### src/rtl/in_port_pkg.sv
// Shared types and constants for the IN-port slice: FSM state encoding and IN-mode values.
package in_port_pkg;

    // Width of the switch bus and of the captured operand.
    localparam int unsigned DataW = 16;

    // IN-instruction mode bit, qualified only while inreq is high.
    localparam logic InmodeBtn = 1'b0;  // wait for a debounced ENTER press
    localparam logic InmodeImm = 1'b1;  // sample the switches immediately

    // Capture FSM. DONE lasts exactly one cycle and is the only state driving invalid.
    typedef enum logic [1:0] {
        StIdle = 2'd0,
        StWait = 2'd1,
        StDone = 2'd2
    } state_e;

endpackage

### src/rtl/in_port_debounce.sv
// Push-button conditioner: 2-FF synchroniser, stability counter, debounced level and a
// one-cycle pulse on each debounced 0->1 transition. Releases produce no pulse.
module in_port_debounce #(
    parameter int unsigned DEBOUNCE_CYCLES = 50000,
    parameter int unsigned CNT_W           = 16
) (
    input  logic clock,
    input  logic reset,
    input  logic btn,
    output logic press_edge
);

    // Terminal count: the level flips on the DEBOUNCE_CYCLES-th consecutive differing sample.
    localparam logic [CNT_W-1:0] CntMax = CNT_W'(DEBOUNCE_CYCLES - 1);

    logic             sync1_q;
    logic             btn_s_q;
    logic             level_q, level_d;
    logic [CNT_W-1:0] cnt_q, cnt_d;
    logic             edge_q, edge_d;

    // Two-stage synchroniser for the asynchronous raw button.
    always_ff @(posedge clock or posedge reset) begin
        if (reset) begin
            sync1_q <= 1'b0;
            btn_s_q <= 1'b0;
        end else begin
            sync1_q <= btn;
            btn_s_q <= sync1_q;
        end
    end

    // Count consecutive samples that disagree with the debounced level; any agreeing
    // sample restarts the count, so bounces shorter than DEBOUNCE_CYCLES are rejected.
    always_comb begin
        cnt_d   = cnt_q;
        level_d = level_q;
        edge_d  = 1'b0;
        if (btn_s_q != level_q) begin
            if (cnt_q == CntMax) begin
                level_d = ~level_q;
                cnt_d   = '0;
                edge_d  = ~level_q;  // only a 0->1 flip is a press
            end else begin
                cnt_d = cnt_q + 1'b1;
            end
        end else begin
            cnt_d = '0;
        end
    end

    // Debounce state and registered press pulse.
    always_ff @(posedge clock or posedge reset) begin
        if (reset) begin
            level_q <= 1'b0;
            cnt_q   <= '0;
            edge_q  <= 1'b0;
        end else begin
            level_q <= level_d;
            cnt_q   <= cnt_d;
            edge_q  <= edge_d;
        end
    end

    assign press_edge = edge_q;

endmodule

### src/rtl/in_port.sv
// IN-instruction operand source: captures the DIP switches either immediately or on a
// debounced ENTER press, signalling completion with a one-cycle invalid pulse.
module in_port
    import in_port_pkg::*;
#(
    parameter int unsigned DEBOUNCE_CYCLES = 50000,
    parameter int unsigned CNT_W           = 16
) (
    input  logic        clock,
    input  logic        reset,
    input  logic [15:0] sw,
    input  logic        btn_enter,
    input  logic        inreq,
    input  logic        inmode,
    output logic [15:0] inval,
    output logic        invalid,
    output logic        inwait
);

    logic [DataW-1:0] sw_sync1_q;
    logic [DataW-1:0] sw_s_q;
    logic [DataW-1:0] inval_q, inval_d;
    state_e           state_q, state_d;
    logic             press_edge;

    // ENTER button conditioning.
    in_port_debounce #(
        .DEBOUNCE_CYCLES (DEBOUNCE_CYCLES),
        .CNT_W           (CNT_W)
    ) u_debounce_enter (
        .clock      (clock),
        .reset      (reset),
        .btn        (btn_enter),
        .press_edge (press_edge)
    );

    // Two-stage synchroniser for the switch bus. Switches are quasi-static, so a
    // per-bit synchroniser is adequate; a skewed bit only delays that bit by a cycle.
    always_ff @(posedge clock or posedge reset) begin
        if (reset) begin
            sw_sync1_q <= '0;
            sw_s_q     <= '0;
        end else begin
            sw_sync1_q <= sw;
            sw_s_q     <= sw_sync1_q;
        end
    end

    // Next-state and capture logic. Requests outside IDLE and presses outside WAIT are
    // dropped; a press coinciding with the request that enters WAIT is therefore lost.
    always_comb begin
        state_d = state_q;
        inval_d = inval_q;
        case (state_q)
            StIdle: begin
                if (inreq) begin
                    if (inmode == InmodeImm) begin
                        state_d = StDone;
                        inval_d = sw_s_q;
                    end else begin
                        state_d = StWait;
                    end
                end
            end
            StWait: begin
                if (press_edge) begin
                    state_d = StDone;
                    inval_d = sw_s_q;
                end
            end
            StDone: begin
                state_d = StIdle;
            end
            default: begin
                state_d = StIdle;
            end
        endcase
    end

    // State and captured-value registers; inval is cleared only by reset.
    always_ff @(posedge clock or posedge reset) begin
        if (reset) begin
            state_q <= StIdle;
            inval_q <= '0;
        end else begin
            state_q <= state_d;
            inval_q <= inval_d;
        end
    end

    // Outputs decode straight from the state register so reset clears them immediately.
    assign inval   = inval_q;
    assign invalid = (state_q == StDone);
    assign inwait  = (state_q == StWait);

endmodule

### config.mk
export PLATFORM = asap7
export DESIGN_NAME = in_port
export DESIGN_NICKNAME = d
export VERILOG_FILES = /design/src/rtl/in_port_pkg.sv /design/src/rtl/in_port_debounce.sv /design/src/rtl/in_port.sv
export SDC_FILE = /design/constraint.sdc
export NUM_CORES = 1
export LEC_CHECK = 0
export BUFFER_PORTS_ARGS = -buffer_cell BUFx2_ASAP7_75t_R
export CAP_MARGIN = 0
export CORE_ASPECT_RATIO = 0.7
export CORE_UTILIZATION = 45
export CORNER = BC
export DETAILED_ROUTE_END_ITERATION = 10
export HOLD_SLACK_MARGIN = 2.0
export PLACE_DENSITY = 0.63
export SYNTH_ARGS = -nofsm -noshare
export SYNTH_HDL_FRONTEND = slang
export SYNTH_SLANG_ARGS = --single-unit
### constraint.sdc
# times in ps, capacitances in fF
create_clock -name clock -period 250 [get_ports clock]
set_input_delay 25 -clock clock [delete_from_list [all_inputs] [get_ports clock]]
set_output_delay 25 -clock clock [all_outputs]
set_load 2 [all_outputs]
# Word level (Yosys, flattened, before mapping)
# Cells that the tools add are included.
[totals]
reg_bits = 70
wordCells = 35
n_memories = 0
latchBits = 0
output_inout_bits = 18
romBits = 0
mem_bits_rw = 0
in_bits = 21
[op_classes]
n_eq_ne = 7
div = 0
muxes = 12
n_lt_le_gt_ge = 0
n_shift = 0
bitwise_logic = 1
multipliers = 0
addsub = 1
n_reduce_logical = 5
[op_table]
columns = ["operator", "count"]
rows = [
  ["$mux W16", 5],
  ["$pmux W16 S2", 1],
  ["$add A16 B1 Y16 const B", 1],
  ["$eq A16 B16 Y1 const B", 1],
  ["$mux W2", 3],
  ["$ne A2 B2 Y1 const B", 2],
  ["$pmux W2 S2", 1],
  ["$reduce_and A2 Y1", 2],
  ["$reduce_and A4 Y1", 1],
  ["$eq A2 B1 Y1 const B", 1],
  ["$eq A2 B2 Y1 const B", 1],
  ["$logic_not A2 Y1", 1],
  ["$mux W1", 2],
  ["$ne A2 B1 Y1 const B", 1],
  ["$reduce_bool A2 Y1", 1],
  ["$ne A1 B1 Y1", 1],
  ["$not A1 Y1", 1],
]

# Depth between registers and ports, before layout
# Gate-level depths: netlist of the first run.
[logic_depth]
depth_word = 3
depth_mapped = 6
ltp_nobuf = 4

# Modules after synthesis
# From an unflattened synthesis of the first run, not the netlist that was laid out.
[hier_totals]
hier_cells = 221
hier_area_um2 = 39.322
[by_module_without_submodules]
columns = ["module", "cells_per_inst", "area_per_inst_um2", "n_inst"]
rows = [
  ["in_port", 128, 24.903, 1],
  ["in_port_debounce", 93, 14.420, 1],
]

# Least setup slack after synthesis of the first run
# No wires, ideal clock.
[synth_timing]
path_type = "reg2reg"
from = "register u_debounce_enter.cnt_q[3]"
to = "register u_debounce_enter.cnt_q[9]"
t_arrival_ps = 166.7
n_path_buf = 1
required_ps = 235.2
path_stages_with_launch = 6
slack_ps = 68.5
cell_sequence = "DFFASRHQNx1 > OR5x1 > BUFx6f > OR5x1 > NAND2x1 > AND3x2"
[synth_between]
elab_chain_cells = 3
word_cells_on_any_way = 4
cone_classes = "add/sub (1); eq/ne (1); mux (2)"
[synth_rtl]
columns = ["item", "line", "rtl"]
rows = [
  ["from (decl)", "in_port_debounce.sv:19", "logic [CNT_W-1:0] cnt_q, cnt_d;"],
  ["from (signal assigned)", "in_port_debounce.sv:60", "cnt_q <= cnt_d;"],
  ["$add A16 B1 Y16 / $eq A16 B16 Y1 (equally long branches)", "in_port_debounce.sv:45, in_port_debounce.sv:40", ""],
  ["$mux W16 (*)", "in_port_debounce.sv:40", "if (cnt_q == CntMax) begin"],
  ["$mux W16 (*)", "in_port_debounce.sv:39", "if (btn_s_q != level_q) begin"],
  ["named net u_debounce_enter.cnt_d[9]", "in_port_debounce.sv:19", ""],
]
# Mark *: on every way through the listed nets, which the timed path passes. The rest lies on a longest branch.
# A chain may end at the register's enable or synchronous reset.

# Worst setup path after layout of the first run
[layout_timing]
from = "register u_debounce_enter.cnt_q[0]"
to = "register u_debounce_enter.cnt_q[9]"
# Same word-level chain as after synthesis.

==> results.toml, run 1 <==
[power]
cellPowerDensity_nw_per_um2 = 19600
p_sw_mw = 0.314
p_int_mw = 0.689
ir_drop_mv = 8.92
switching_share = 0.313
power_frac_comb = 0.272
seq_power_share = 0.451
clkPwrFrac = 0.277
leakage_nw = 21.3

[cells_and_area]
drive_gt1_frac = 0.369
nFillCells = 424
diodes = 0
final_cell_count_no_fill = 441
seqCellArea_um2 = 26.5
finish.utilization = 0.611
multi_input_area_um2 = 9.83
nNetsFinal = 402
area_delta_synth_final_pct = 31.1

[drt]
routed-via-count = 2389
wl_per_cell_um = 1.32
drtPass1Iterations = 4
route.detailed.drc = 0
drt-total-wl_um = 580
ant_nets = 0
viasPerCell = 5.42
drt-initial-drc-count = 51

[sta]
maxSlewHeadroom = 0.644
setup_violations = 0
fmax_mhz = 5110
period_minus_slack_ps = 196
tns_ps = 0
fin_crit_sh = 0.783
rsz0062_at_grt = "false"
hold_viol = 0
drv_slew = 0
worst_pin_slew_ps = 114
final.setup_skew_ps = 2.45
timing.final.ws_setup_ps = 54.2

[logic_synthesis]
avgSynthCellArea_um2 = 0.178
ys_ff_latch = 70
synthCells = 219
yosys_warnings = 1
netlist_area_um2 = 39.0
yosysUniqueCellTypes = 27
netlist_top_cells_area = "DFFASRHQNx1 68%, INVx1 4.7%, NAND2x1 4.7%, OA21x2 4.7%, AND3x1 2.5%"
yosysTopAreaCellShare = 0.680
synth_top_cell_by_area = "DFFASRHQNx1"
ys_seq_area_frac = 0.680

[setup_path]
crit_required_ps = 283
cp-start-kind = "flop"
critical_path_class = "flop to flop"
cp.arrival_ps = 228
cp_max_fo = 9
worstSetupEndpointType = "flop"

[clocking]
clk_pin_slew_ps = 17
cts-resized-gates = 0
numCtsBuffers = 9
cts_sinks = 70
clkLatencyLatePin_ps = 46
post-cts-setup-buffers = 0
cts_hold_buffers = 52
h-tree-depth = 3
cts_buffer_depth = 2
root_buffer = "BUFx4"
cts_tree = "built"

[floorplanning]
rows = 28
die_h_um = 9.79
die_w_um = 13.1
pin_count = 39
coreArea_um2 = 83.7
die_area_um2 = 129
start_util = 0.467

[global_route]
grt_pass1_wl_um = 992
grt_overflow_total = 0
grt_pass1_vias = 2357
grt_max_degree = 50
grt_use_total = 0.0595

[place]
place_congestion = 0.533
preCtsSetupSlack_ps = 58.1
place_inst = 374
place_hpwl_um = 376
numPortBuffers = 38

[run_status]
outcome = "complete, no violations"

[flow_run]
cap_violations = 0

[worst_hold_path]
hold_path.class = "input port to asynchronous set/reset pin"
registers in the layout, indices dropped and copies added (netlist names):
name                         count
u_debounce_enter.cnt_q          16
sw_sync1_q                      16
u_debounce_enter.press_edge      1
u_debounce_enter.sync1_q         1
inval                           16
u_debounce_enter.btn_s_q         1
u_debounce_enter.level_q         1
state_q                          2
sw_s_q                          16
final cells by class:
cell class,count,area share
Inverter,42,0.0362
Tie cell,70,0.0598
Multi-Input combinational cell,97,0.192
Timing Repair Buffer,91,0.131
Sequential cell,70,0.519
Clock buffer,10,0.0225
Clock inverter,5,0.00798
Tap cell,56,0.0319
routing by layer:
metal / wire length (um) / share of wire / vias up / global-route usage
M1: - / - / 936 / -
M2: 225 / 0.39 / 1326 / 0.124
M3: 284 / 0.49 / 99 / 0.115
M4: 49 / 0.084 / 28 / 0.0333
M5: 21 / 0.036 / 0 / 0.0211
M6: 0 / 0 / 0 / 0
M7: 0 / 0 / - / 0
cell families (layout without fill, tap and decap cells):
logic type / count (synthesis) / in the layout / share of synthesized area
AO/OA/AOI/OAI: 33 / 33 / 0.0930
other: 1 / 70 / 0.00112
buffers and inverters: 51 / 148 / 0.0676
flip-flops: 70 / 70 / 0.680
XOR/XNOR: 3 / 3 / 0.0123
AND/OR/NAND/NOR: 61 / 61 / 0.146
cells in the final DEF (no fill, tap or decap), types with 2 or more instances in the layout:
cell type and count:
NAND2x1 21, NOR2x1 5, XOR2x2 3, INVx1 41, BUFx2 90, OR5x1 3, AND3x1 11, BUFx4 9
INVx3 3, OA21x2 18, DFFASRHQNx1 70, AND3x2 2, AND4x1 3, AND2x2 5, OAI21x1 6, OR2x2 2
AOI21x1 5, AO21x1 2, TIEHIx1 70, OR3x1 3
power by group through the flow:
stage	sequential (mW)	clock, mW	combinational (mW)
4_1_cts	0.453	0.282	0.275
3_3_place_gp	0.461	0	0.256
2_1_floorplan	0.460	0	0.178
3_5_place_dp	0.461	0	0.257
6_report	0.452	0.278	0.273
5_1_grt	0.455	0.294	0.288
stage by stage:
stage | cell area, um2 | power, mW | hold WS (ps)
floorplan | 42.1 | 0.639 | 15.0
global placement | 45.8 | 0.717 | 26.0
detailed placement | 45.8 | 0.719 | 26.1
CTS | 51.2 | 1.01 | 3.18
global route | 51.2 | 1.04 | 2.57
finish | 51.2 | 1.00 | 2.65
worst max-delay path, cell delays in order, from the launching register on:
cell and delay (ps):
DFFASRHQNx1 55, OR5x1 54, OR5x1 41, NAND2x1 10, AND3x2 21
cell usage after synthesis, drive strengths merged:
cell type	instances
OA31	1
OAI21	6
AND3	13
OR4	2
DFFASRHQN	70
BUF	9
AO21	2
NAND2	21
XOR2	3
NOR2	5
AND2	5
TIEHI	1
INV	42
NOR3	1
AND5	1
OR2	3
AOI21	5
OR3	4
OA211	1
AND4	3
OA21	18
OR5	3
final timing paths:
check	start	depth (start not counted)	to	slack, ps
min in group clock	sw[3]	4	sw_sync1_q[3]	12
hold / removal	reset	3	sw_sync1_q[5]	3
setup reg to reg	u_debounce_enter.cnt_q[0]	4	u_debounce_enter.cnt_q[9]	54
setup / recovery	u_debounce_enter.cnt_q[0]	4	u_debounce_enter.cnt_q[9]	54
max in group asynchronous	reset	4	inval[14]	176
hold reg to reg	sw_sync1_q[12]	1	sw_s_q[12]	28
(Power assumes the default switching activity.)
==> inputs of run 2 (changes only) <==
Settings changed: PLACE_DENSITY 0.63 to 0.66.
Clock period 250 ps to 160 ps, I/O delays scaled along.
==> run 2 against run 1 <==
Compared with the run above: the run now ends with setup timing unresolved; power rose by 64%; sequential share of layout area shrank 5.0 points; first-iteration DRC count rose by 14%; combinational power increased by 70%; clock-buffer cell count is the same; global-route usage increased by 0.83 points; clock skew rose by 0.92 ps; maximum frequency rose by 11%; cell area rose by 11%; critical endpoint is now u_debounce_enter.cnt_q[15]; largest power group unchanged.
==> results.toml, run 2 (synthesis results as in run 1) <==
[run_status]
outcome = "complete, but fails checks"
failed_checks = "setup timing"

[floorplanning]
die_area_um2 = 129
coreArea_um2 = 83.7
rows = 28
die_w_um = 13.1
start_util = 0.467
pin_count = 39
die_h_um = 9.79

[drt]
drtPass1Iterations = 4
viasPerCell = 5.42
ant_nets = 0
routed-via-count = 2692
route.detailed.drc = 0
wl_per_cell_um = 1.36
drt-total-wl_um = 676
drt-initial-drc-count = 58

[sta]
drv_slew = 0
rsz0062_at_grt = "true"
fin_crit_sh = 1.10
final.setup_skew_ps = 3.37
hold_viol = 0
fmax_mhz = 5680
setup_violations = 15
period_minus_slack_ps = 176
worst_pin_slew_ps = 64.5
timing.final.ws_setup_ps = -16.0
holdWs_ps = 5.00
maxSlewHeadroom = 0.798

[global_route]
grt_max_degree = 26
grt_pass1_wl_um = 1130
grt_pass1_vias = 2609
grt_use_total = 0.0678
grt_overflow_total = 0

[place]
place_hpwl_um = 412
place_congestion = 0.529
place_inst = 404
numPortBuffers = 38
dpl-instance-area_um2 = 48.6

[worst_hold_path]
hold_path.class = "input port to flop"

[clocking]
cts_sinks = 70
root_buffer = "BUFx4"
clkLatencyLatePin_ps = 47
clk_pin_slew_ps = 19
h-tree-depth = 3
cts_tree = "built"
cts_buffer_depth = 2
numCtsBuffers = 9

[power]
p_int_mw = 1.12
power_frac_comb = 0.281
cellPowerDensity_nw_per_um2 = 29100
clkPwrFrac = 0.292
ir_drop_mv = 16.3
p_sw_mw = 0.532
switching_share = 0.323
leakage_nw = 27.8
seq_power_share = 0.427

[cells_and_area]
diodes = 0
finalInstanceArea_um2 = 56.7
final_cell_count_no_fill = 497
drive_gt1_frac = 0.460
nNetsFinal = 457
area_delta_synth_final_pct = 45.1
final_common_cell = "BUFx2"
layout_common_cells = "107 x BUFx2, 70 x DFFASRHQNx1, 70 x TIEHIx1, 40 x INVx1, 33 x BUFx3"

[setup_path]
critical_path_class = "flop to flop"
worstSetupEndpointType = "flop"
cp_max_fo = 8
cp.arrival_ps = 208
cp-start-kind = "flop"
crit_required_ps = 193

[flow_run]
cap_violations = 0
-- run 2: changes by cell type in the layout (fill, tap and decap cells not counted), sizes merged --
cell	change
BUF	+55
CKINVDC	+1
-- run 2: cell type report --
type / count / area, um2
clock buffer: 10 / 1.15
inverter: 42 / 1.87
tie: 70 / 3.06
timing repair buffer: 146 / 11.5
tap: 56 / 1.63
fill: 398 / 27.0
clock inverter: 6 / 0.846
multi-input combinational: 97 / 10.0
sequential: 70 / 26.5
-- run 2: final timing paths --
kind,slack [ps],start,cells after the start,to
worst max register to register,-16,u_debounce_enter.cnt_q[0],5,u_debounce_enter.cnt_q[15]
worst min-delay path,5,inreq,4,state_q[0]
max in group asynchronous,102,reset,5,inval[12]
worst min register to register,30,sw_sync1_q[5],1,sw_s_q[5]
worst max-delay path,-16,u_debounce_enter.cnt_q[0],5,u_debounce_enter.cnt_q[15]
min in group asynchronous,6,reset,4,inval[10]
-- run 2: power groups by stage --
| stage | Clock (mW) | Sequential, mW | Combinational (mW) |
|---|---|---|---|
| final | 0.481 | 0.703 | 0.463 |
| after global routing | 0.506 | 0.708 | 0.490 |
| after CTS | 0.487 | 0.704 | 0.464 |
| after detailed placement | 0 | 0.719 | 0.419 |
| after global placement | 0 | 0.717 | 0.418 |
| after floorplan | 0 | 0.719 | 0.280 |
-- run 2: stage by stage --
stage	power, mW	setup WS, ps	setup TNS [ps]	util
4_1_cts	1.66	-15.2	-89.1	0.673
6_report	1.65	-16.0	-114	0.677
3_3_place_gp	1.13	-13.8	-86.6	0.580
2_1_floorplan	1.00	-18.2	-116	-
3_5_place_dp	1.14	-16.7	-112	0.580
5_1_grt	1.70	-18.0	-145	0.677
-- run 2: metal layers --
layer,track usage,routed length (um),up-vias
M2,0.144,247,1480
M6,0,0,0
M1,-,-,1047
M7,0,0,-
M5,0.0269,27,0
M3,0.134,341,135
M4,0.0282,59,30
-- run 2: timing repair --
action                     in CTS  in global routing
hold endpoints to repair       32                  0
resized for setup               6                  4
hold buffers                   70                  0
pin swaps                      11                  5
cloned                          0                  0
setup buffers                   5                  2
setup endpoints to repair      15                 20
-- run 2: critical path, cell delays in order (launching register included) --
cell and delay [ps]:
DFFASRHQNx1 45, OR5x2 51, BUFx3 20, NOR2x2 8
AND4x1 23, OA21x2 15
